==> config.mk <==
export PLATFORM = asap7
export DESIGN_NAME = fp_align
export DESIGN_NICKNAME = d
export VERILOG_FILES = /design/src/rtl/fp_align.sv
export SDC_FILE = /design/constraint.sdc
export NUM_CORES = 1
export LEC_CHECK = 0
export ABC_AREA = 1
export BUFFER_PORTS_ARGS = -buffer_cell BUFx2_ASAP7_75t_R
export CAP_MARGIN = 40
export CORE_ASPECT_RATIO = 1.4
export CORE_MARGIN = 1
export CORE_UTILIZATION = 40
export CORNER = TC
export CTS_BUF_LIST = BUFx8_ASAP7_75t_R
export DETAILED_ROUTE_END_ITERATION = 7
export HOLD_SLACK_MARGIN = 2.0
export SYNTH_ARGS = -nofsm -noshare
export SYNTH_HDL_FRONTEND = slang
export SYNTH_SLANG_ARGS = --single-unit
==> constraint.sdc <==
# times in ps, capacitances in fF
create_clock -name clk_i -period 480 [get_ports clk_i]
set_input_delay 96 -clock clk_i [delete_from_list [all_inputs] [get_ports clk_i]]
set_output_delay 96 -clock clk_i [all_outputs]
set_load 0.5 [all_outputs]
==> src/rtl/fp_align.sv <==
// Iterative exponent alignment ahead of the FP adder: picks the larger-exponent operand and
// sticky-shifts the other fraction right until the exponents match. Optional macro FP_ALIGN_SHIFT4_EN.
module fp_align (
    input  logic        clk_i,
    input  logic        rst_i,
    input  logic        start_i,
    input  logic [7:0]  expA_i,
    input  logic [7:0]  expB_i,
    input  logic [26:0] fracA_i,
    input  logic [26:0] fracB_i,
    output logic        busy_o,
    output logic        done_o,
    output logic        swapped_o,
    output logic [7:0]  expAligned_o,
    output logic [26:0] fracBig_o,
    output logic [26:0] fracSmall_o
);

    typedef enum logic [1:0] {IDLE, SHIFT, DONE} state_t;

    state_t      state_q, state_d;
    logic [7:0]  cnt_q, cnt_d;
    logic        swapped_q, swapped_d;
    logic [7:0]  exp_q, exp_d;
    logic [26:0] fbig_q, fbig_d;
    logic [26:0] fsmall_q, fsmall_d;

    logic        b_big;
    logic [7:0]  diff;
    logic [26:0] small_frac;

    // Bit 0 accumulates everything shifted past it, so the sticky is never lost.
    function automatic logic [26:0] shr1_sticky(input logic [26:0] f);
        return {1'b0, f[26:2], f[1] | f[0]};
    endfunction

    function automatic logic [26:0] shr4_sticky(input logic [26:0] f);
        return {4'b0, f[26:5], |f[4:0]};
    endfunction

    function automatic logic [26:0] flush_sticky(input logic [26:0] f);
        return {26'b0, |f};
    endfunction

    assign b_big      = (expB_i > expA_i);
    assign diff       = b_big ? (expB_i - expA_i) : (expA_i - expB_i);
    assign small_frac = b_big ? fracA_i : fracB_i;

    always_comb begin
        state_d   = state_q;
        cnt_d     = cnt_q;
        swapped_d = swapped_q;
        exp_d     = exp_q;
        fbig_d    = fbig_q;
        fsmall_d  = fsmall_q;
        case (state_q)
            IDLE: begin
                if (start_i) begin
                    swapped_d = b_big;
                    exp_d     = b_big ? expB_i : expA_i;
                    fbig_d    = b_big ? fracB_i : fracA_i;
                    fsmall_d  = small_frac;
                    cnt_d     = diff;
                    if (diff == 8'd0) begin
                        state_d = DONE;
                    end else if (diff >= 8'd27) begin
                        fsmall_d = flush_sticky(small_frac);
                        state_d  = DONE;
                    end else begin
                        state_d = SHIFT;
                    end
                end
            end
            SHIFT: begin
`ifdef FP_ALIGN_SHIFT4_EN
                if (cnt_q >= 8'd4) begin
                    fsmall_d = shr4_sticky(fsmall_q);
                    cnt_d    = cnt_q - 8'd4;
                end else begin
                    fsmall_d = shr1_sticky(fsmall_q);
                    cnt_d    = cnt_q - 8'd1;
                end
`else
                fsmall_d = shr1_sticky(fsmall_q);
                cnt_d    = cnt_q - 8'd1;
`endif
                if (cnt_d == 8'd0) begin
                    state_d = DONE;
                end
            end
            DONE: begin
                state_d = IDLE;
            end
            default: begin
                state_d = IDLE;
            end
        endcase
    end

    always_ff @(posedge clk_i or posedge rst_i) begin
        if (rst_i) begin
            state_q   <= IDLE;
            cnt_q     <= 8'd0;
            swapped_q <= 1'b0;
            exp_q     <= 8'd0;
            fbig_q    <= 27'd0;
            fsmall_q  <= 27'd0;
        end else begin
            state_q   <= state_d;
            cnt_q     <= cnt_d;
            swapped_q <= swapped_d;
            exp_q     <= exp_d;
            fbig_q    <= fbig_d;
            fsmall_q  <= fsmall_d;
        end
    end

    assign busy_o       = (state_q != IDLE);
    assign done_o       = (state_q == DONE);
    assign swapped_o    = swapped_q;
    assign expAligned_o = exp_q;
    assign fracBig_o    = fbig_q;
    assign fracSmall_o  = fsmall_q;

endmodule

==> asap7_excerpts/config.mk <==
# From asap7/config.mk (excerpt)
# A value set with ?= is a default, which the design's own settings replace.
export DONT_USE_CELLS          = *x1p*_ASAP7* *xp*_ASAP7*
export DONT_USE_CELLS          += SDF* ICG*
export IO_PLACER_H             ?= M4
export IO_PLACER_V             ?= M5
export MIN_ROUTING_LAYER       ?= M2
export MIN_CLK_ROUTING_LAYER   ?= M4
export MAX_ROUTING_LAYER       ?= M7
==> asap7_excerpts/tech.lef <==
# From asap7/lef/asap7_tech_1x_201209.lef (excerpt)
LAYER M2
  TYPE ROUTING ;
  DIRECTION HORIZONTAL ;
  WIDTH 0.018 ;
  PITCH 0.045 0.036 ;
END M2
LAYER M3
  TYPE ROUTING ;
  DIRECTION VERTICAL ;
  PITCH 0.036 ;
  WIDTH 0.018 ;
END M3
LAYER M4
  TYPE ROUTING ;
  DIRECTION HORIZONTAL ;
  PITCH 0.048 ;
  WIDTH 0.024 ;
END M4
LAYER M5
  TYPE ROUTING ;
  DIRECTION VERTICAL ;
  PITCH 0.048 ;
  WIDTH 0.024 ;
END M5
LAYER M6
  TYPE ROUTING ;
  DIRECTION HORIZONTAL ;
  PITCH 0.064 ;
  WIDTH 0.032 ;
END M6
LAYER M7
  TYPE ROUTING ;
  DIRECTION VERTICAL ;
  PITCH 0.064 ;
  WIDTH 0.032 ;
  TYPE ROUTING ;
  DIRECTION VERTICAL ;
END M7
# From asap7/lef/asap7sc7p5t_28_R_1x_220121a.lef (excerpt)
SITE asap7sc7p5t
  CLASS CORE ;
  SIZE 0.054 BY 0.270 ;
END asap7sc7p5t
==> asap7_excerpts/setRC.tcl <==
# From asap7/setRC.tcl (excerpt)
# Resistance in kohm and capacitance in fF, per um of wire. Final timing uses extracted values instead.
set_layer_rc -layer M2 -resistance 4.62311E-02 -capacitance 1.84542E-01
set_layer_rc -layer M3 -resistance 3.63251E-02 -capacitance 1.53955E-01
set_layer_rc -layer M4 -resistance 2.03083E-02 -capacitance 1.89434E-01
set_layer_rc -layer M5 -resistance 1.93005E-02 -capacitance 1.71593E-01
set_layer_rc -layer M6 -resistance 1.18619E-02 -capacitance 1.76146E-01
set_layer_rc -layer M7 -resistance 1.25311E-02 -capacitance 1.47030E-01
set_wire_rc -signal -resistance 3.23151E-02 -capacitance 1.73323E-01
set_wire_rc -clock -resistance 5.13971E-02 -capacitance 1.44549E-01
==> asap7_excerpts/cells.lib <==
/* An excerpt, not the whole library; the values are those that the flow read. Cells: for some kinds
   of gate, the type with the most total area after synthesis of the first run. It also covers part
   of the worst setup path after synthesis of the first run. Delay tables are given for some arcs of
   that path, cut to the rows and columns near its slews and loads. Where several tables fit an
   arc's edges, the slowest sets its delay; tables that set no delay on this path are left out.
   Further tables are examples, with their first few index points only. All files have the units and
   conditions of the first. Everything else is left out. */
/* asap7/lib/NLDM/asap7sc7p5t_AO_RVT_TT_nldm_211120.lib.gz */
library (asap7sc7p5t_AO_RVT_TT_nldm_211120) {
  delay_model : table_lookup;
  capacitive_load_unit (1,ff);
  leakage_power_unit : "1pW";
  time_unit : "1ps";
  voltage_unit : "1V";
  nom_temperature : 25;
  nom_voltage : 0.7;
  operating_conditions (PVT_0P7V_25C) {
    process : 1;
    temperature : 25;
    voltage : 0.7;
  }
  cell (AO21x1_ASAP7_75t_R) {
    area : 0.08748;
    leakage_power () {
      value : 121.333;
    }
    pin (Y) {
      direction : output;
      function : "(A1 * A2) + (B)";
    }
    pin (A1) {
      direction : input;
      capacitance : 0.556025;
    }
    pin (A2) {
      direction : input;
      capacitance : 0.57002;
    }
    pin (B) {
      direction : input;
      capacitance : 0.570737;
    }
  }
}
/* asap7/lib/NLDM/asap7sc7p5t_INVBUF_RVT_TT_nldm_220122.lib.gz */
library (asap7sc7p5t_INVBUF_RVT_TT_nldm_211120) {
  lu_table_template (delay_template_7x7_x1) {
    variable_1 : input_net_transition;
    variable_2 : total_output_net_capacitance;
  }
  cell (BUFx3_ASAP7_75t_R) {
    area : 0.08748;
    pin (Y) {
      direction : output;
      function : "A";
      timing () {
        related_pin : "A";
        timing_sense : positive_unate;
        timing_type : combinational;
        cell_rise (delay_template_7x7_x1) {
          index_1 ("5, 10, 20");
          index_2 ("2.88, 5.76, 11.52");
          values ( \
            "17.743, 21.9643, 29.8402", \
            "19.5031, 23.7218, 31.6066", \
            "22.7706, 26.961, 34.7612" \
          );
        }
      }
    }
    pin (A) {
      direction : input;
      capacitance : 0.62959;
    }
  }
  cell (INVx1_ASAP7_75t_R) {
    area : 0.04374;
    pin (Y) {
      direction : output;
      function : "!A";
      timing () {
        related_pin : "A";
        timing_sense : negative_unate;
        timing_type : combinational;
        cell_rise (delay_template_7x7_x1) {
          index_1 ("5, 10, 20");
          index_2 ("1.44, 2.88");
          values ( \
            "9.84125, 15.5755", \
            "11.6159, 17.3129", \
            "15.2686, 21.1646" \
          );
        }
      }
    }
    pin (A) {
      direction : input;
      capacitance : 0.619928;
    }
  }
}
/* asap7/lib/NLDM/asap7sc7p5t_SEQ_RVT_TT_nldm_220123.lib */
library (asap7sc7p5t_SEQ_RVT_TT_nldm_220123) {
  power_lut_template (passive_power_template_7x1) {
    variable_1 : input_transition_time;
  }
  cell (DFFASRHQNx1_ASAP7_75t_R) {
    area : 0.37908;
    leakage_power () {
      value : 288.555;
    }
    pin (QN) {
      direction : output;
      function : "IQN";
    }
    pin (CLK) {
      direction : input;
      capacitance : 0.462899;
      internal_power () {
        when : "(!D * !RESETN * !SETN * !QN)";
        rise_power (passive_power_template_7x1) {
          index_1 ("5, 10");
          values ( \
            "0.267014, 0.264108" \
          );
        }
      }
    }
    pin (D) {
      direction : input;
      capacitance : 0.561679;
    }
    pin (RESETN) {
      direction : input;
      capacitance : 0.73979;
    }
    pin (SETN) {
      direction : input;
      capacitance : 1.07945;
    }
    ff (IQN,IQNN) {
      clear : "!SETN";
      clocked_on : "CLK";
      next_state : "!D";
      preset : "!RESETN";
    }
  }
}
/* asap7/lib/NLDM/asap7sc7p5t_SIMPLE_RVT_TT_nldm_211120.lib.gz */
library (asap7sc7p5t_SIMPLE_RVT_TT_nldm_211120) {
  lu_table_template (delay_template_7x7_x1) {
    variable_1 : input_net_transition;
    variable_2 : total_output_net_capacitance;
  }
  power_lut_template (power_template_7x7_x1) {
    variable_1 : input_transition_time;
    variable_2 : total_output_net_capacitance;
  }
  cell (FAx1_ASAP7_75t_R) {
    area : 0.20412;
    pin (CON) {
      direction : output;
      function : "(!A * !B) + (!A * !CI) + (!B * !CI)";
      timing () {
        related_pin : "CI";
        timing_sense : negative_unate;
        timing_type : combinational;
        when : "(!A * B)";
        cell_rise (delay_template_7x7_x1) {
          index_1 ("20, 40, 80");
          index_2 ("1.44, 2.88, 5.76");
          values ( \
            "28.9828, 40.3977, 63.193", \
            "35.5839, 47.0042, 69.6555", \
            "46.6601, 60.2238, 83.0802" \
          );
        }
      }
    }
    pin (SN) {
      direction : output;
      function : "(A * B * !CI) + (A * !B * CI) + (!A * B * CI) + (!A * !B * !CI)";
    }
    pin (A) {
      direction : input;
      capacitance : 1.82696;
    }
    pin (B) {
      direction : input;
      capacitance : 1.99671;
    }
    pin (CI) {
      direction : input;
      capacitance : 1.49446;
    }
  }
  cell (NAND2x1_ASAP7_75t_R) {
    area : 0.08748;
    leakage_power () {
      value : 91.2355;
    }
    pin (Y) {
      direction : output;
      function : "(!A) + (!B)";
      timing () {
        related_pin : "B";
        timing_sense : negative_unate;
        timing_type : combinational;
        cell_rise (delay_template_7x7_x1) {
          index_1 ("10, 20");
          index_2 ("0.72, 1.44");
          values ( \
            "10.162, 13.1686", \
            "13.3084, 16.7799" \
          );
        }
      }
      internal_power () {
        related_pin : "B";
        rise_power (power_template_7x7_x1) {
          index_1 ("5, 10, 20");
          index_2 ("0.72, 1.44");
          values ( \
            "0.193895, 0.201608", \
            "0.186267, 0.19231", \
            "0.178721, 0.183319" \
          );
        }
      }
    }
    pin (A) {
      direction : input;
      capacitance : 0.990183;
    }
    pin (B) {
      direction : input;
      capacitance : 0.990331;
    }
  }
  cell (NOR2x1_ASAP7_75t_R) {
    area : 0.08748;
    leakage_power () {
      value : 82.0628;
    }
    pin (Y) {
      direction : output;
      function : "(!A * !B)";
    }
    pin (A) {
      direction : input;
      capacitance : 1.00136;
    }
    pin (B) {
      direction : input;
      capacitance : 1.01718;
    }
  }
  cell (NOR3x1_ASAP7_75t_R) {
    area : 0.16038;
    pin (Y) {
      direction : output;
      function : "(!A * !B * !C)";
      timing () {
        related_pin : "C";
        timing_sense : negative_unate;
        timing_type : combinational;
        cell_rise (delay_template_7x7_x1) {
          index_1 ("40, 80");
          index_2 ("0.72, 1.44");
          values ( \
            "18.843, 22.2497", \
            "22.5935, 26.7052" \
          );
        }
      }
    }
    pin (A) {
      direction : input;
      capacitance : 1.31584;
    }
    pin (B) {
      direction : input;
      capacitance : 1.27821;
    }
    pin (C) {
      direction : input;
      capacitance : 1.2352;
    }
  }
}
; Cells and area after synthesis of the first run, for the excerpt's cell types
[synth_cell_usage]
columns = cell_type, count, area_um2
row1 = DFFASRHQNx1, 73, 27.673
row2 = NAND2x1, 117, 10.235
row3 = AO21x1, 110, 9.623
row4 = NOR2x1, 82, 7.173
row5 = INVx1, 132, 5.774
row6 = FAx1, 2, 0.408
row7 = BUFx3, 4, 0.350
row8 = NOR3x1, 1, 0.160
row9 = other types (22), 268, 31.099
row10 = total, 789, 92.496

; Cell delays on the worst setup path before layout of the first run
; OpenSTA, ideal clock, no wires.
[synth_launch]
path_type = input to register
input_arrival_ps = 96.0
[synth_path_arcs]
columns = cell_type, pins, edge_in_out, input_transition_ps, output_load_fF, cell_delay_ps
row1 = INVx1, A -> Y, fall -> rise, 0.0, 2.01, 10.3
row2 = NOR2x1, B -> Y, rise -> fall, 19.4, 3.21, 20.8
row3 = FAx1, CI -> CON, fall -> rise, 26.7, 3.67, 48.9
row4 = INVx1, A -> Y, rise -> fall, 82.5, 4.29, 40.5
row5 = NOR3x1, C -> Y, fall -> rise, 46.4, 0.95, 20.6
row6 = OAI21x1, A2 -> Y, rise -> fall, 21.0, 0.96, 12.1
row7 = AOI21x1, A2 -> Y, fall -> rise, 15.6, 0.63, 12.6
row8 = BUFx3, A -> Y, rise -> rise, 17.2, 10.37, 32.3
row9 = BUFx4f, A -> Y, rise -> rise, 34.3, 9.09, 32.0
row10 = BUFx4f, A -> Y, rise -> rise, 24.3, 9.89, 30.2
row11 = NAND2x1, B -> Y, rise -> fall, 25.8, 0.95, 12.0
row12 = NAND2x1, A -> Y, fall -> rise, 13.8, 1.54, 16.9
row13 = NOR2x1, B -> Y, rise -> fall, 21.1, 0.99, 13.1
row14 = NAND2x1, B -> Y, fall -> rise, 14.9, 1.02, 13.1
row15 = NOR2x1, B -> Y, rise -> fall, 17.0, 0.95, 11.8
row16 = NAND2x1, A -> Y, fall -> rise, 15.0, 0.95, 14.9
row17 = OAI21x1, A2 -> Y, rise -> fall, 16.5, 0.96, 11.2
row18 = AOI21x1, A2 -> Y, fall -> rise, 14.0, 0.56, 12.0
[synth_capture]
t_arrival_ps = 461.2
t_required_ps = 457.2
slack_ps = -4.0

==> insert_results.sql, run 1 <==
INSERT INTO impl_metrics (metric_group, metric, value, unit) VALUES
('finish', 'layout.cells.most_common', 'BUFx2_ASAP7_75t_R', ''),
('setup_path', 'crit-reg2reg-launch', 'state_q[1]$_DFFE_PP0P_', ''),
('clock_network', 'cts-root-buf', 'BUFx8_ASAP7_75t_R', ''),
('status', 'result_of_the_run', 'completed', ''),
('hold_path', 'worst_hold_path.endpoint', 'fracBig_o[26]$_DFFE_PP0P_', ''),
('logic_synthesis', 'synthesis.area', '92.5', 'um^2'),
('drt', 'detailroute.via_count', '7228', ''),
('drt', 'wirelength', '2300', 'um'),
('power_and_ir_drop', 'worst_ir_drop_vdd', '1140', 'uV'),
('floorplan', 'design.portCount', '138', ''),
('sta', 'fin_worst_skew', '3.47', 'ps'),
('floorplan', 'placement_rows', '66', ''),
('setup_path', 'worstPathRequired', '517', 'ps'),
('finish', 'ratio_of_cells_with_drive_above_1_in_the_final_layout', '0.305', ''),
('global_routing', 'aggregate_global_routing_overflow', '0', ''),
('clock_network', 'tritoncts_clock_tree', 'done', ''),
('finish', 'commonest_cells_after_routing_fill_and_taps_aside', 'BUFx2_ASAP7_75t_R (137), INVx1_ASAP7_75t_R (133), NAND2x1_ASAP7_75t_R (117)', ''),
('logic_synthesis', 'postSynthCellCount', '789', ''),
('setup_path', 'crit_arrival', '455', 'ps'),
('floorplan', 'design.core.area', '228', 'um^2'),
('setup_path', 'criticalPathCategory', 'in2reg', ''),
('placed_design', 'detailed_place_hpwl', '1820', 'um'),
('sta', 'worstMarginPinSlew', '175', 'ps'),
('hold_path', 'hold-path-cell-count', '1', ''),
('setup_path', 'critical_path.reg2reg.endpoint', 'expAligned_o[5]$_DFFE_PP0P_', ''),
('global_routing', 'grt_start_max_net_pins', '64', ''),
('clock_network', 'cts_buffers', '9', ''),
('clock_network', 'worst_setup_hold_path_clk_slew', '15', 'ps'),
('power_and_ir_drop', 'power.sequential.fraction', '0.256', ''),
('global_routing', 'total_global_routing_track_utilization', '0.0963', ''),
('sta', 'slew_viol_final', '0', ''),
('floorplan', 'dieWidth', '14.9', 'um'),
('drt', 'detail_route.vias_per_cell', '6.29', ''),
('logic_synthesis', 'warning_count_from_the_yosys_run', '1', ''),
('logic_synthesis', 'postSynthRegisterBits', '73', ''),
('sta', 'final_setup_fails', '0', ''),
('global_routing', 'grt_pass1_wl', '3620', 'um'),
('sta', 'report.final.hold_viol_count', '0', ''),
('clock_network', 'tritoncts_num_sinks', '73', ''),
('power_and_ir_drop', 'total_internal_power', '246', 'uW'),
('placed_design', 'placed_area', '111', 'um^2'),
('clock_network', 'post-cts-setup-buffers', '0', ''),
('placed_design', 'placement.io_buffers', '137', ''),
('setup_path', 'critical_path.max_fanout', '23', ''),
('power_and_ir_drop', 'p_total', '428', 'uW'),
('logic_synthesis', 'synth_cell_type_count', '30', ''),
('drt', 'final_antenna_net_count', '0', ''),
('setup_path', 'ff2ff_path_depth', '6', ''),
('power_and_ir_drop', 'power_leakage', '0.0943', 'uW'),
('drt', 'detailedRoute.firstPassIterationCount', '4', ''),
('finish', 'area_growth', '21.8', '%'),
('power_and_ir_drop', 'p_comb_frac', '0.414', ''),
('run', 'max-cap-violations', '0', ''),
('finish', 'insertedDiodeCount', '0', ''),
('drt', 'drt_drc_violations_left', '0', ''),
('finish', 'finalInstanceArea', '113', 'um^2'),
('floorplan', 'initial_utilization', '0.406', ''),
('finish', 'finalNetCount', '1088', ''),
('clock_network', 'cts_hold_buffers', '0', ''),
('global_routing', 'first_global_vias', '6939', ''),
('power_and_ir_drop', 'power.clock.fraction', '0.331', ''),
('clock_network', 'latest_clock_arrival_within_the_worst_skew_pair', '56', 'ps'),
('clock_network', 'cts_resized', '0', ''),
('sta', 'max_clock_freq', '2390', 'MHz'),
('clock_network', 'cts_htree_levels', '3', ''),
('floorplan', 'fp.dieArea', '297', 'um^2'),
('logic_synthesis', 'synth_sequential_area_ratio', '0.299', ''),
('drt', 'wl_per_cell', '2.00', 'um'),
('setup_path', 'nature_of_the_critical_path_startpoint', 'input port', ''),
('sta', 'fin_setup_tns', '0', 'ps'),
('power_and_ir_drop', 'power.switching', '182', 'uW');
## power by group through the flow
stage               logic, uW  clock network (uW)  registers, uW
finish                    177                 142            109
global route              186                 150            109
CTS                       178                 144            109
detailed placement        178                   0            112
global placement          177                   0            112
floorplan                 135                   0            112
## cells in the mapped netlist (all sizes together)
| cell | count | area (um^2) |
|---|---|---|
| XOR2 | 13 | 2.08 |
| BUF | 43 | 4.02 |
| AO221 | 1 | 0.146 |
| FA | 2 | 0.408 |
| INV | 134 | 5.89 |
| AND4 | 2 | 0.204 |
| NOR3 | 1 | 0.160 |
| AO21 | 110 | 9.62 |
| AND3 | 6 | 0.525 |
| OA21 | 37 | 3.78 |
| OA211 | 1 | 0.117 |
| NAND2 | 140 | 13.6 |
| NAND3 | 5 | 0.802 |
| AO22 | 1 | 0.146 |
| MAJ | 1 | 0.131 |
| OAI21 | 38 | 4.43 |
| TIEHI | 1 | 0.0437 |
| NOR2 | 91 | 8.49 |
| AND2 | 19 | 1.66 |
| OAI22 | 5 | 0.729 |
| AOI21 | 59 | 6.88 |
| XNOR2 | 6 | 0.962 |
| DFFASRHQN | 73 | 27.7 |
## registers in the layout, indices dropped and copies added, names as in the netlist
| register | count |
|---|---|
| cnt_q | 8 |
| expAligned_o | 8 |
| fracBig_o | 27 |
| fracSmall_o | 27 |
| state_q | 2 |
| swapped_o | 1 |
## stage by stage
step | worst slack (ps) | std cells
after floorplan | 0.188 | 861
after global placement | 6.22 | 1134
after detailed placement | 3.73 | 1134
after CTS | 61.9 | 1149
after global routing | 44.0 | 1149
final | 61.5 | 1149
## cell families after synthesis
| kind of cell | share of synthesized area |
|---|---|
| and+or+nand+nor | 0.275 |
| AOI/OAI and AO/OA | 0.279 |
| buffers and inverters | 0.107 |
| DFF | 0.299 |
| xor gates and xnor gates | 0.0329 |
| adders and majority gates | 0.00583 |
| other | 0.000473 |
## area by class of cell
class,count,area [um^2]
fill,1358,115
clock buffer,10,1.75
timing repair buffer,184,15.1
tap,132,3.85
clock inverter,5,0.292
sequential,73,27.7
multi-input combinational,538,54.9
inverter,134,5.90
tie,73,3.19
## worst max-delay path by stage
stage | cells after the start | to | start | slack (ps)
floorplan | 17 | fracSmall_o[10]$_DFFE_PP0P_ | expA_i[0] | 0.2
global placement | 17 | state_q[1]$_DFFE_PP0P_ | expA_i[0] | 6
detailed placement | 17 | state_q[1]$_DFFE_PP0P_ | expA_i[0] | 4
CTS | 17 | state_q[1]$_DFFE_PP0P_ | expA_i[0] | 62
global route | 17 | state_q[1]$_DFFE_PP0P_ | expA_i[0] | 44
finish | 17 | state_q[1]$_DFFE_PP0P_ | expA_i[0] | 61
## routing by layer
metal / up-vias / GRT usage / wire length, um
M1: 2840 / - / -
M2: 3983 / 0.183 / 768
M3: 313 / 0.225 / 1310
M4: 90 / 0.0208 / 129
M5: 2 / 0.0325 / 91
M6: 0 / 0 / 0
M7: - / 0 / 0
## critical path, cell delays in order
cell                 delay [ps]
BUFx2_ASAP7_75t_R            17
INVx1_ASAP7_75t_R            14
NOR2x1_ASAP7_75t_R           19
FAx1_ASAP7_75t_R             32
INVx1_ASAP7_75t_R            22
NOR3x1_ASAP7_75t_R           18
OAI21x1_ASAP7_75t_R          13
AOI21x1_ASAP7_75t_R          23
BUFx6f_ASAP7_75t_R           36
NAND2x1_ASAP7_75t_R          22
AOI21x1_ASAP7_75t_R          17
OAI21x1_ASAP7_75t_R          16
NOR2x2_ASAP7_75t_R           14
NOR2x2_ASAP7_75t_R           16
BUFx24_ASAP7_75t_R           31
NAND2x1_ASAP7_75t_R          19
AND2x2_ASAP7_75t_R           23
(Power assumes the default switching activity.)
==> run 2: changes to the inputs <==
--- a/config.mk
+++ b/config.mk
@@ -5,7 +5,6 @@
 export SDC_FILE = /design/constraint.sdc
 export NUM_CORES = 1
 export LEC_CHECK = 0
-export ABC_AREA = 1
 export BUFFER_PORTS_ARGS = -buffer_cell BUFx2_ASAP7_75t_R
 export CAP_MARGIN = 40
 export CORE_ASPECT_RATIO = 1.4
@@ -15,6 +14,7 @@
 export CTS_BUF_LIST = BUFx8_ASAP7_75t_R
 export DETAILED_ROUTE_END_ITERATION = 7
 export HOLD_SLACK_MARGIN = 2.0
+export PLACE_DENSITY = 0.65
 export SYNTH_ARGS = -nofsm -noshare
 export SYNTH_HDL_FRONTEND = slang
 export SYNTH_SLANG_ARGS = --single-unit
==> run 2 against run 1 <==
  * Sequential cell count stayed put
  * Sequential share of layout area is 1.9 points higher
  * Global-route usage is 0.13 points higher
  * First-iteration DRC count is 12% lower
  * Register-to-register slack better by 9 ps
  * Clock skew is 0.77 ps higher
  * Fmax is 7.1% lower
  * Synthesized cell count is 17% lower
  * Hold slack better by 0.62 ps
  * Design area is 7.1% lower
  * Cell count is 10% lower
  * Non-clock buffer count is 27 higher
==> insert_results.sql, run 2 <==
INSERT INTO impl_metrics (metric_group, metric, value, unit) VALUES
('status', 'result_of_the_run', 'completed', ''),
('global_routing', 'globalRoutem4Util', '0.0242', ''),
('power_and_ir_drop', 'power.switching', '155', 'uW'),
('clock_network', 'cts-root-buf', 'BUFx8_ASAP7_75t_R', ''),
('drt', 'wirelength', '2120', 'um'),
('logic_synthesis', 'yosys.cell_count.top_type', 'INVx1_ASAP7_75t_R', ''),
('sta', 'final_setup_fails', '0', ''),
('global_routing', 'grt_pass1_wl', '3260', 'um'),
('placed_design', 'placement.io_buffers', '137', ''),
('sta', 'worstMarginPinSlew', '159', 'ps'),
('finish', 'commonest_cells_after_routing_fill_and_taps_aside', 'BUFx2_ASAP7_75t_R (137), INVx1_ASAP7_75t_R (94), AND2x2_ASAP7_75t_R (86)', ''),
('clock_network', 'cts_buffers', '9', ''),
('clock_network', 'latest_clock_arrival_within_the_worst_skew_pair', '57', 'ps'),
('power_and_ir_drop', 'powerDensity', '3910', 'nW/um^2'),
('sta', 'fin_crit', '451', 'ps'),
('sta', 'slew_viol_final', '0', ''),
('sta', 'max_clock_freq', '2220', 'MHz'),
('power_and_ir_drop', 'p_comb_frac', '0.338', ''),
('clock_network', 'post-cts-setup-buffers', '0', ''),
('floorplan', 'fp.dieArea', '265', 'um^2'),
('setup_path', 'criticalPathCategory', 'in2reg', ''),
('logic_synthesis', 'synth_cell_type_count', '38', ''),
('global_routing', 'grt_start_max_net_pins', '56', ''),
('setup_path', 'critical_path.max_fanout', '23', ''),
('power_and_ir_drop', 'netSwitchingFraction', '0.378', ''),
('floorplan', 'floorplan.die.height', '18.9', 'um'),
('logic_synthesis', 'synth_sequential_area_ratio', '0.341', ''),
('drt', 'detailroute.via_count', '6847', ''),
('finish', 'layout.cells.most_common', 'BUFx2_ASAP7_75t_R', ''),
('finish', 'area_growth', '28.7', '%'),
('logic_synthesis', 'postSynthCellCount', '651', ''),
('drt', 'detail_route.vias_per_cell', '6.63', ''),
('clock_network', 'tritoncts_num_sinks', '73', ''),
('finish', 'insertedDiodeCount', '0', ''),
('global_routing', 'first_global_vias', '6402', ''),
('floorplan', 'placement_rows', '62', ''),
('logic_synthesis', 'syn_avg_cell_area', '0.125', 'um^2'),
('setup_path', 'critical_path.cell_chain', 'BUFx2 -> INVx2 -> AND2x2 -> FAx1 -> INVx1 -> MAJx2 -> AOI211x1 -> OA31x2 -> BUFx3 -> OR5x1 -> AO22x1 -> AO21x1 -> OR5x1 -> OA211x2', ''),
('global_routing', 'globalRoutem3Util', '0.226', ''),
('sta', 'rsz_0062_raised_after_global_routing', 'false', ''),
('drt', 'final_antenna_net_count', '0', ''),
('setup_path', 'path_common_cell', 'OR5x1_ASAP7_75t_R', ''),
('logic_synthesis', 'yosysTopAreaCell', 'DFFASRHQNx1_ASAP7_75t_R', ''),
('hold_path', 'worst_hold_path_type', 'reg2reg', ''),
('drt', 'wl_per_cell', '2.06', 'um'),
('power_and_ir_drop', 'power_leakage', '0.0915', 'uW'),
('setup_path', 'worstPathRequired', '529', 'ps'),
('floorplan', 'initial_utilization', '0.405', ''),
('global_routing', 'total_global_routing_track_utilization', '0.0976', ''),
('global_routing', 'grtUsagem2', '0.191', ''),
('setup_path', 'crit_arrival', '500', 'ps'),
('sta', 'layout_worst_path_cycle_share', '0.939', ''),
('finish', 'finalNetCount', '978', ''),
('floorplan', 'design.core.area', '201', 'um^2'),
('setup_path', 'timing.critical_path.buf_inv', '4', ''),
('floorplan', 'design.portCount', '138', ''),
('placed_design', 'detailed_place_hpwl', '1710', 'um'),
('finish', 'final_cell_count_no_fill', '1032', ''),
('clock_network', 'cts_hold_buffers', '0', ''),
('power_and_ir_drop', 'power.clock.fraction', '0.386', ''),
('sta', 'hold_ws', '58.4', 'ps'),
('drt', 'initialDrtViolationCount', '100', ''),
('clock_network', 'worst_setup_hold_path_clk_slew', '18', 'ps'),
('clock_network', 'cts_max_path_buffers', '2', ''),
('setup_path', 'ff2ff_setup_slack', '156', 'ps'),
('sta', 'max_slew_margin', '0.503', ''),
('placed_design', 'dpl.cell_count', '1016', ''),
('clock_network', 'cts_resized', '0', ''),
('setup_path', 'crit_path_end_kind', 'flip-flop', ''),
('logic_synthesis', 'postSynthRegisterBits', '73', ''),
('logic_synthesis', 'warning_count_from_the_yosys_run', '1', ''),
('global_routing', 'grt.busiest_layer', 'M3', ''),
('setup_path', 'nature_of_the_critical_path_startpoint', 'input port', ''),
('power_and_ir_drop', 'worst_ir_drop_vdd', '1500', 'uV'),
('logic_synthesis', 'post_synth_main_area_contributors', 'DFFASRHQNx1_ASAP7_75t_R (34%), AND2x2_ASAP7_75t_R (9.3%), AO21x1_ASAP7_75t_R (6.4%)', ''),
('logic_synthesis', 'synthArstFlopShare', '1.00', ''),
('drt', 'drt_drc_violations_left', '0', ''),
('clock_network', 'cts_htree_levels', '3', ''),
('logic_synthesis', 'synth_top_area_frac', '0.341', ''),
('finish', 'ratio_of_cells_with_drive_above_1_in_the_final_layout', '0.452', ''),
('drt', 'detailedRoute.firstPassIterationCount', '4', ''),
('logic_synthesis', 'ys_top_cells_by_count', 'INVx1_ASAP7_75t_R (96), AND2x2_ASAP7_75t_R (86), DFFASRHQNx1_ASAP7_75t_R (73), AO21x1_ASAP7_75t_R (59), OR3x1_ASAP7_75t_R (45)', ''),
('floorplan', 'dieWidth', '14.0', 'um'),
('placed_design', 'pre_cts_slack', '-23.8', 'ps'),
('setup_path', 'slowest_stage', 'OR5x1_ASAP7_75t_R', ''),
('power_and_ir_drop', 'power.sequential.fraction', '0.276', ''),
('setup_path', 'timing.critical_path.slowest_cell_delay', '52', 'ps'),
('placed_design', 'globalplace.congestion', '0.570', ''),
('sta', 'fin_worst_skew', '4.23', 'ps'),
('sta', 'final.setup.worst_slack', '29.3', 'ps'),
('sta', 'report.final.hold_viol_count', '0', ''),
('run', 'max-cap-violations', '0', ''),
('power_and_ir_drop', 'total_internal_power', '254', 'uW'),
('global_routing', 'aggregate_global_routing_overflow', '0', ''),
('logic_synthesis', 'synth_top_flop_cell', 'DFFASRHQNx1_ASAP7_75t_R', ''),
('clock_network', 'tritoncts_clock_tree', 'done', ''),
('logic_synthesis', 'synthesis.area', '81.3', 'um^2'),
('setup_path', 'critical_path.top_delay_family', 'compound AO/OA/AOI/OAI gates', '');
-- run 2: cell families after synthesis --
kind of cell / after synthesis / share of synthesized area
AO/OA/AOI/OAI: 208 / 0.292
XOR/XNOR: 10 / 0.0197
adder cells (fa/ha/maj): 10 / 0.0179
buffers and inverters: 138 / 0.0933
flip-flops: 73 / 0.341
other: 1 / 0.000538
AND/OR/NAND/NOR: 211 / 0.236
-- run 2: layout make-up --
cell class | count | area [um^2]
clock inverters | 7 | 1.18
clock buffers | 9 | 1.57
flip-flops and latches | 73 | 27.7
tie cells | 73 | 3.19
well taps | 124 | 3.62
fillers | 1187 | 96.1
multi-input cells | 439 | 46.0
repair buffers | 211 | 17.2
inverters | 96 | 4.23
-- run 2: layer usage --
metal	wire, um	part of all wire
M2	689	0.32
M3	1190	0.56
M4	165	0.078
M5	72	0.034
M6	0	0
M7	0	0
-- run 2: power by group through the flow --
stage	Clock [uW]	Combinational [uW]	Sequential, uW
floorplan	0	91.4	116
global placement	0	136	116
detailed placement	0	138	116
CTS	159	138	113
global route	166	145	113
finish	158	138	113
-- run 2: metrics by stage --
step            util  setup TNS (ps)  total power [uW]  cell area [um^2]
3_3_place_gp   0.504            -345               253               101
2_1_floorplan      -               0               208              84.6
4_1_cts        0.521               0               411               105
3_5_place_dp   0.507            -548               254               102
5_1_grt        0.521               0               423               105
6_report       0.521               0               409               105
-- run 2: final timing paths --
kind / from / end / depth (start not counted)
min in group asynchronous: rst_i / fracSmall_o[11]$_DFFE_PP0P_ / 3
worst min-delay path: expAligned_o[1]$_DFFE_PP0P_ / expAligned_o[1]$_DFFE_PP0P_ / 1
worst min register to register: expAligned_o[1]$_DFFE_PP0P_ / expAligned_o[1]$_DFFE_PP0P_ / 1
worst max register to register: state_q[1]$_DFFE_PP0P_ / expAligned_o[7]$_DFFE_PP0P_ / 5
worst max-delay path: expB_i[0] / fracSmall_o[0]$_DFFE_PP0P_ / 14
max in group asynchronous: rst_i / fracBig_o[5]$_DFFE_PP0P_ / 5
==> run 3: changes to the inputs <==
--- a/config.mk
+++ b/config.mk
@@ -12,9 +12,9 @@
 export CORE_UTILIZATION = 40
 export CORNER = TC
 export CTS_BUF_LIST = BUFx8_ASAP7_75t_R
+export CTS_CLUSTER_SIZE = 20
 export DETAILED_ROUTE_END_ITERATION = 7
 export HOLD_SLACK_MARGIN = 2.0
-export PLACE_DENSITY = 0.65
 export SYNTH_ARGS = -nofsm -noshare
 export SYNTH_HDL_FRONTEND = slang
 export SYNTH_SLANG_ARGS = --single-unit
==> constraint.sdc (replaced) <==
# times in ps, capacitances in fF
create_clock -name clk_i -period 435 [get_ports clk_i]
set_input_delay 87 -clock clk_i [delete_from_list [all_inputs] [get_ports clk_i]]
set_output_delay 87 -clock clk_i [all_outputs]
set_load 0.5 [all_outputs]
==> run 3 against run 2 <==
  * The flow now finishes with violations (negative setup slack)
  * Utilization grew 0.52 points
  * Die area is the same
  * Register-to-register slack lost 53 ps
  * Combinational power grew 16%
  * Cell count grew 1.3%
  * Via count grew 1.8%
  * Largest cell class unchanged
==> insert_results.sql, run 3 (synthesis results as in run 2) <==
INSERT INTO impl_metrics (metric_group, metric, value, unit) VALUES
('setup_path', 'nature_of_the_critical_path_startpoint', 'input port', ''),
('clock_network', 'cts-root-buf', 'BUFx8_ASAP7_75t_R', ''),
('setup_path', 'crit_path_end_kind', 'flip-flop', ''),
('global_routing', 'grtUsagem2', '0.189', ''),
('sta', 'fin_setup_tns', '-10.9', 'ps'),
('setup_path', 'crit-reg2reg-launch', 'state_q[1]$_DFFE_PP0P_', ''),
('placed_design', 'globalplace.congestion', '0.561', ''),
('finish', 'area_growth', '30.0', '%'),
('sta', 'fin_worst_skew', '3.89', 'ps'),
('sta', 'fin_crit', '439', 'ps'),
('drt', 'final_antenna_net_count', '0', ''),
('finish', 'commonest_cells_after_routing_fill_and_taps_aside', 'BUFx2_ASAP7_75t_R (135), INVx1_ASAP7_75t_R (94), AND2x2_ASAP7_75t_R (85)', ''),
('drt', 'drt_drc_violations_left', '0', ''),
('floorplan', 'design.portCount', '138', ''),
('sta', 'worstMarginPinSlew', '183', 'ps'),
('clock_network', 'tritoncts_num_sinks', '73', ''),
('setup_path', 'criticalPathCategory', 'in2reg', ''),
('floorplan', 'placement_rows', '62', ''),
('power_and_ir_drop', 'power_leakage', '0.0938', 'uW'),
('clock_network', 'tritoncts_clock_tree', 'done', ''),
('floorplan', 'initial_utilization', '0.405', ''),
('drt', 'initialDrtViolationCount', '100', ''),
('run', 'max-cap-violations', '0', ''),
('setup_path', 'crit_arrival', '469', 'ps'),
('sta', 'rsz_0062_raised_after_global_routing', 'true', ''),
('setup_path', 'ff2ff_path_depth', '4', ''),
('finish', 'ratio_of_cells_with_drive_above_1_in_the_final_layout', '0.460', ''),
('global_routing', 'aggregate_global_routing_overflow', '0', ''),
('setup_path', 'critical_path.max_fanout', '11', ''),
('sta', 'final_setup_fails', '5', ''),
('global_routing', 'globalRoutem3Util', '0.244', ''),
('drt', 'detailedRoute.firstPassIterationCount', '3', ''),
('drt', 'wl_per_cell', '2.13', 'um'),
('drt', 'detailroute.via_count', '6968', ''),
('finish', 'insertedDiodeCount', '0', ''),
('placed_design', 'placement.io_buffers', '137', ''),
('hold_path', 'hold_path_startpoint', 'fracBig_o[13]$_DFFE_PP0P_', ''),
('status', 'failed_checks', 'negative setup slack', ''),
('floorplan', 'dieWidth', '14.0', 'um'),
('clock_network', 'latest_clock_arrival_within_the_worst_skew_pair', '55', 'ps'),
('clock_network', 'cts_htree_levels', '3', ''),
('clock_network', 'worst_setup_hold_path_clk_slew', '17', 'ps'),
('setup_path', 'worstPathRequired', '466', 'ps'),
('status', 'result_of_the_run', 'finished with violations', ''),
('global_routing', 'grt.busiest_layer', 'M3', ''),
('power_and_ir_drop', 'powerDensity', '4180', 'nW/um^2'),
('setup_path', 'critical_path.reg2reg.endpoint', 'fracSmall_o[26]$_DFFE_PP0P_', ''),
('sta', 'final.setup.worst_slack', '-3.71', 'ps'),
('global_routing', 'grt_pass1_wl', '3440', 'um'),
('sta', 'max_slew_margin', '0.428', ''),
('setup_path', 'critical_path.cell_chain', 'BUFx12f -> INVx4 -> AND2x4 -> FAx1 -> INVx1 -> MAJx2 -> AOI211x1 -> OA31x2 -> OA21x2 -> AO32x1 -> XNOR2x2 -> AO211x2 -> BUFx6f -> OR3x1 -> AOI22x1', ''),
('drt', 'detail_route.vias_per_cell', '6.67', ''),
('floorplan', 'floorplan.die.height', '18.9', 'um'),
('global_routing', 'grt_start_max_net_pins', '57', ''),
('sta', 'layout_worst_path_cycle_share', '1.01', ''),
('drt', 'wirelength', '2220', 'um'),
('setup_path', 'slowest_stage', 'OA31x2_ASAP7_75t_R', ''),
('setup_path', 'timing.critical_path.slowest_cell_delay', '42', 'ps'),
('hold_path', 'worst_hold_path_type', 'reg2reg', ''),
('setup_path', 'crit_end', 'fracSmall_o[16]$_DFFE_PP0P_', ''),
('sta', 'report.final.hold_viol_count', '0', ''),
('global_routing', 'total_global_routing_track_utilization', '0.103', ''),
('floorplan', 'design.core.area', '201', 'um^2'),
('power_and_ir_drop', 'worst_ir_drop_vdd', '1580', 'uV'),
('sta', 'max_clock_freq', '2280', 'MHz'),
('placed_design', 'pre_cts_slack', '-66.4', 'ps'),
('finish', 'finalNetCount', '991', ''),
('global_routing', 'globalRoutem4Util', '0.0226', ''),
('setup_path', 'timing.critical_path.from', 'expB_i[0]', ''),
('finish', 'layout.cells.most_common', 'BUFx2_ASAP7_75t_R', ''),
('sta', 'hold_ws', '57.8', 'ps'),
('sta', 'slew_viol_final', '0', ''),
('global_routing', 'first_global_vias', '6743', ''),
('power_and_ir_drop', 'p_total', '442', 'uW'),
('clock_network', 'cts_buffers', '9', ''),
('floorplan', 'fp.dieArea', '265', 'um^2'),
('clock_network', 'cts_max_path_buffers', '2', ''),
('placed_design', 'detailed_place_hpwl', '1790', 'um'),
('setup_path', 'ff2ff_setup_slack', '103', 'ps');
-- run 3: power by group --
group          leakage (uW)  internal (uW)  switching [uW]
sequential           0.0116            125               0
clock               0.00279           77.5            80.2
combinational        0.0794           79.2            80.5
-- run 3: what timing repair did --
action	in CTS	in global routing
resized for setup	8	9
endpoints found under the setup margin	12	28
gates cloned	2	0
setup buffers	2	2
hold buffers	0	0
pin swaps	5	4
-- run 3: critical path: cells and delay by family --
kind | cells | cell delay [ps]
AO/OA/AOI/OAI | 6 | 170
XOR/XNOR | 1 | 39
adder cells (fa/ha/maj) | 2 | 59
buffers and inverters | 4 | 61
AND/OR/NAND/NOR | 2 | 50
-- run 3: stage by stage --
| step | utilization | instance area (um^2) | cells |
|---|---|---|---|
| after floorplan | - | 84.6 | 723 |
| after global placement | 0.510 | 102 | 1023 |
| after detailed placement | 0.510 | 102 | 1023 |
| after CTS | 0.524 | 105 | 1043 |
| after global routing | 0.526 | 106 | 1045 |
| final | 0.526 | 106 | 1045 |
-- run 3: cell type report --
class | count | area [um^2]
clock buffer | 9 | 1.57
clock inverter | 7 | 0.569
fill | 1163 | 95.0
inverter | 96 | 4.27
multi-input combinational | 440 | 46.3
sequential | 73 | 27.7
tap | 124 | 3.62
tie | 73 | 3.19
timing repair buffer | 223 | 18.4
-- run 3: worst min-delay path by stage --
stage,end,depth (start not counted)
2_1_floorplan,expAligned_o[2]$_DFFE_PP0P_,1
5_1_grt,fracBig_o[13]$_DFFE_PP0P_,1
3_3_place_gp,fracBig_o[5]$_DFFE_PP0P_,1
4_1_cts,expAligned_o[5]$_DFFE_PP0P_,1
6_report,fracBig_o[13]$_DFFE_PP0P_,1
3_5_place_dp,expAligned_o[5]$_DFFE_PP0P_,1
-- run 3: routing by layer --
layer	share of wire	up-vias	wire length, um
M7	0	-	0
M1	-	2663	-
M3	0.58	324	1280
M6	0	0	0
M5	0.043	0	95
M4	0.061	85	135
M2	0.32	3896	708
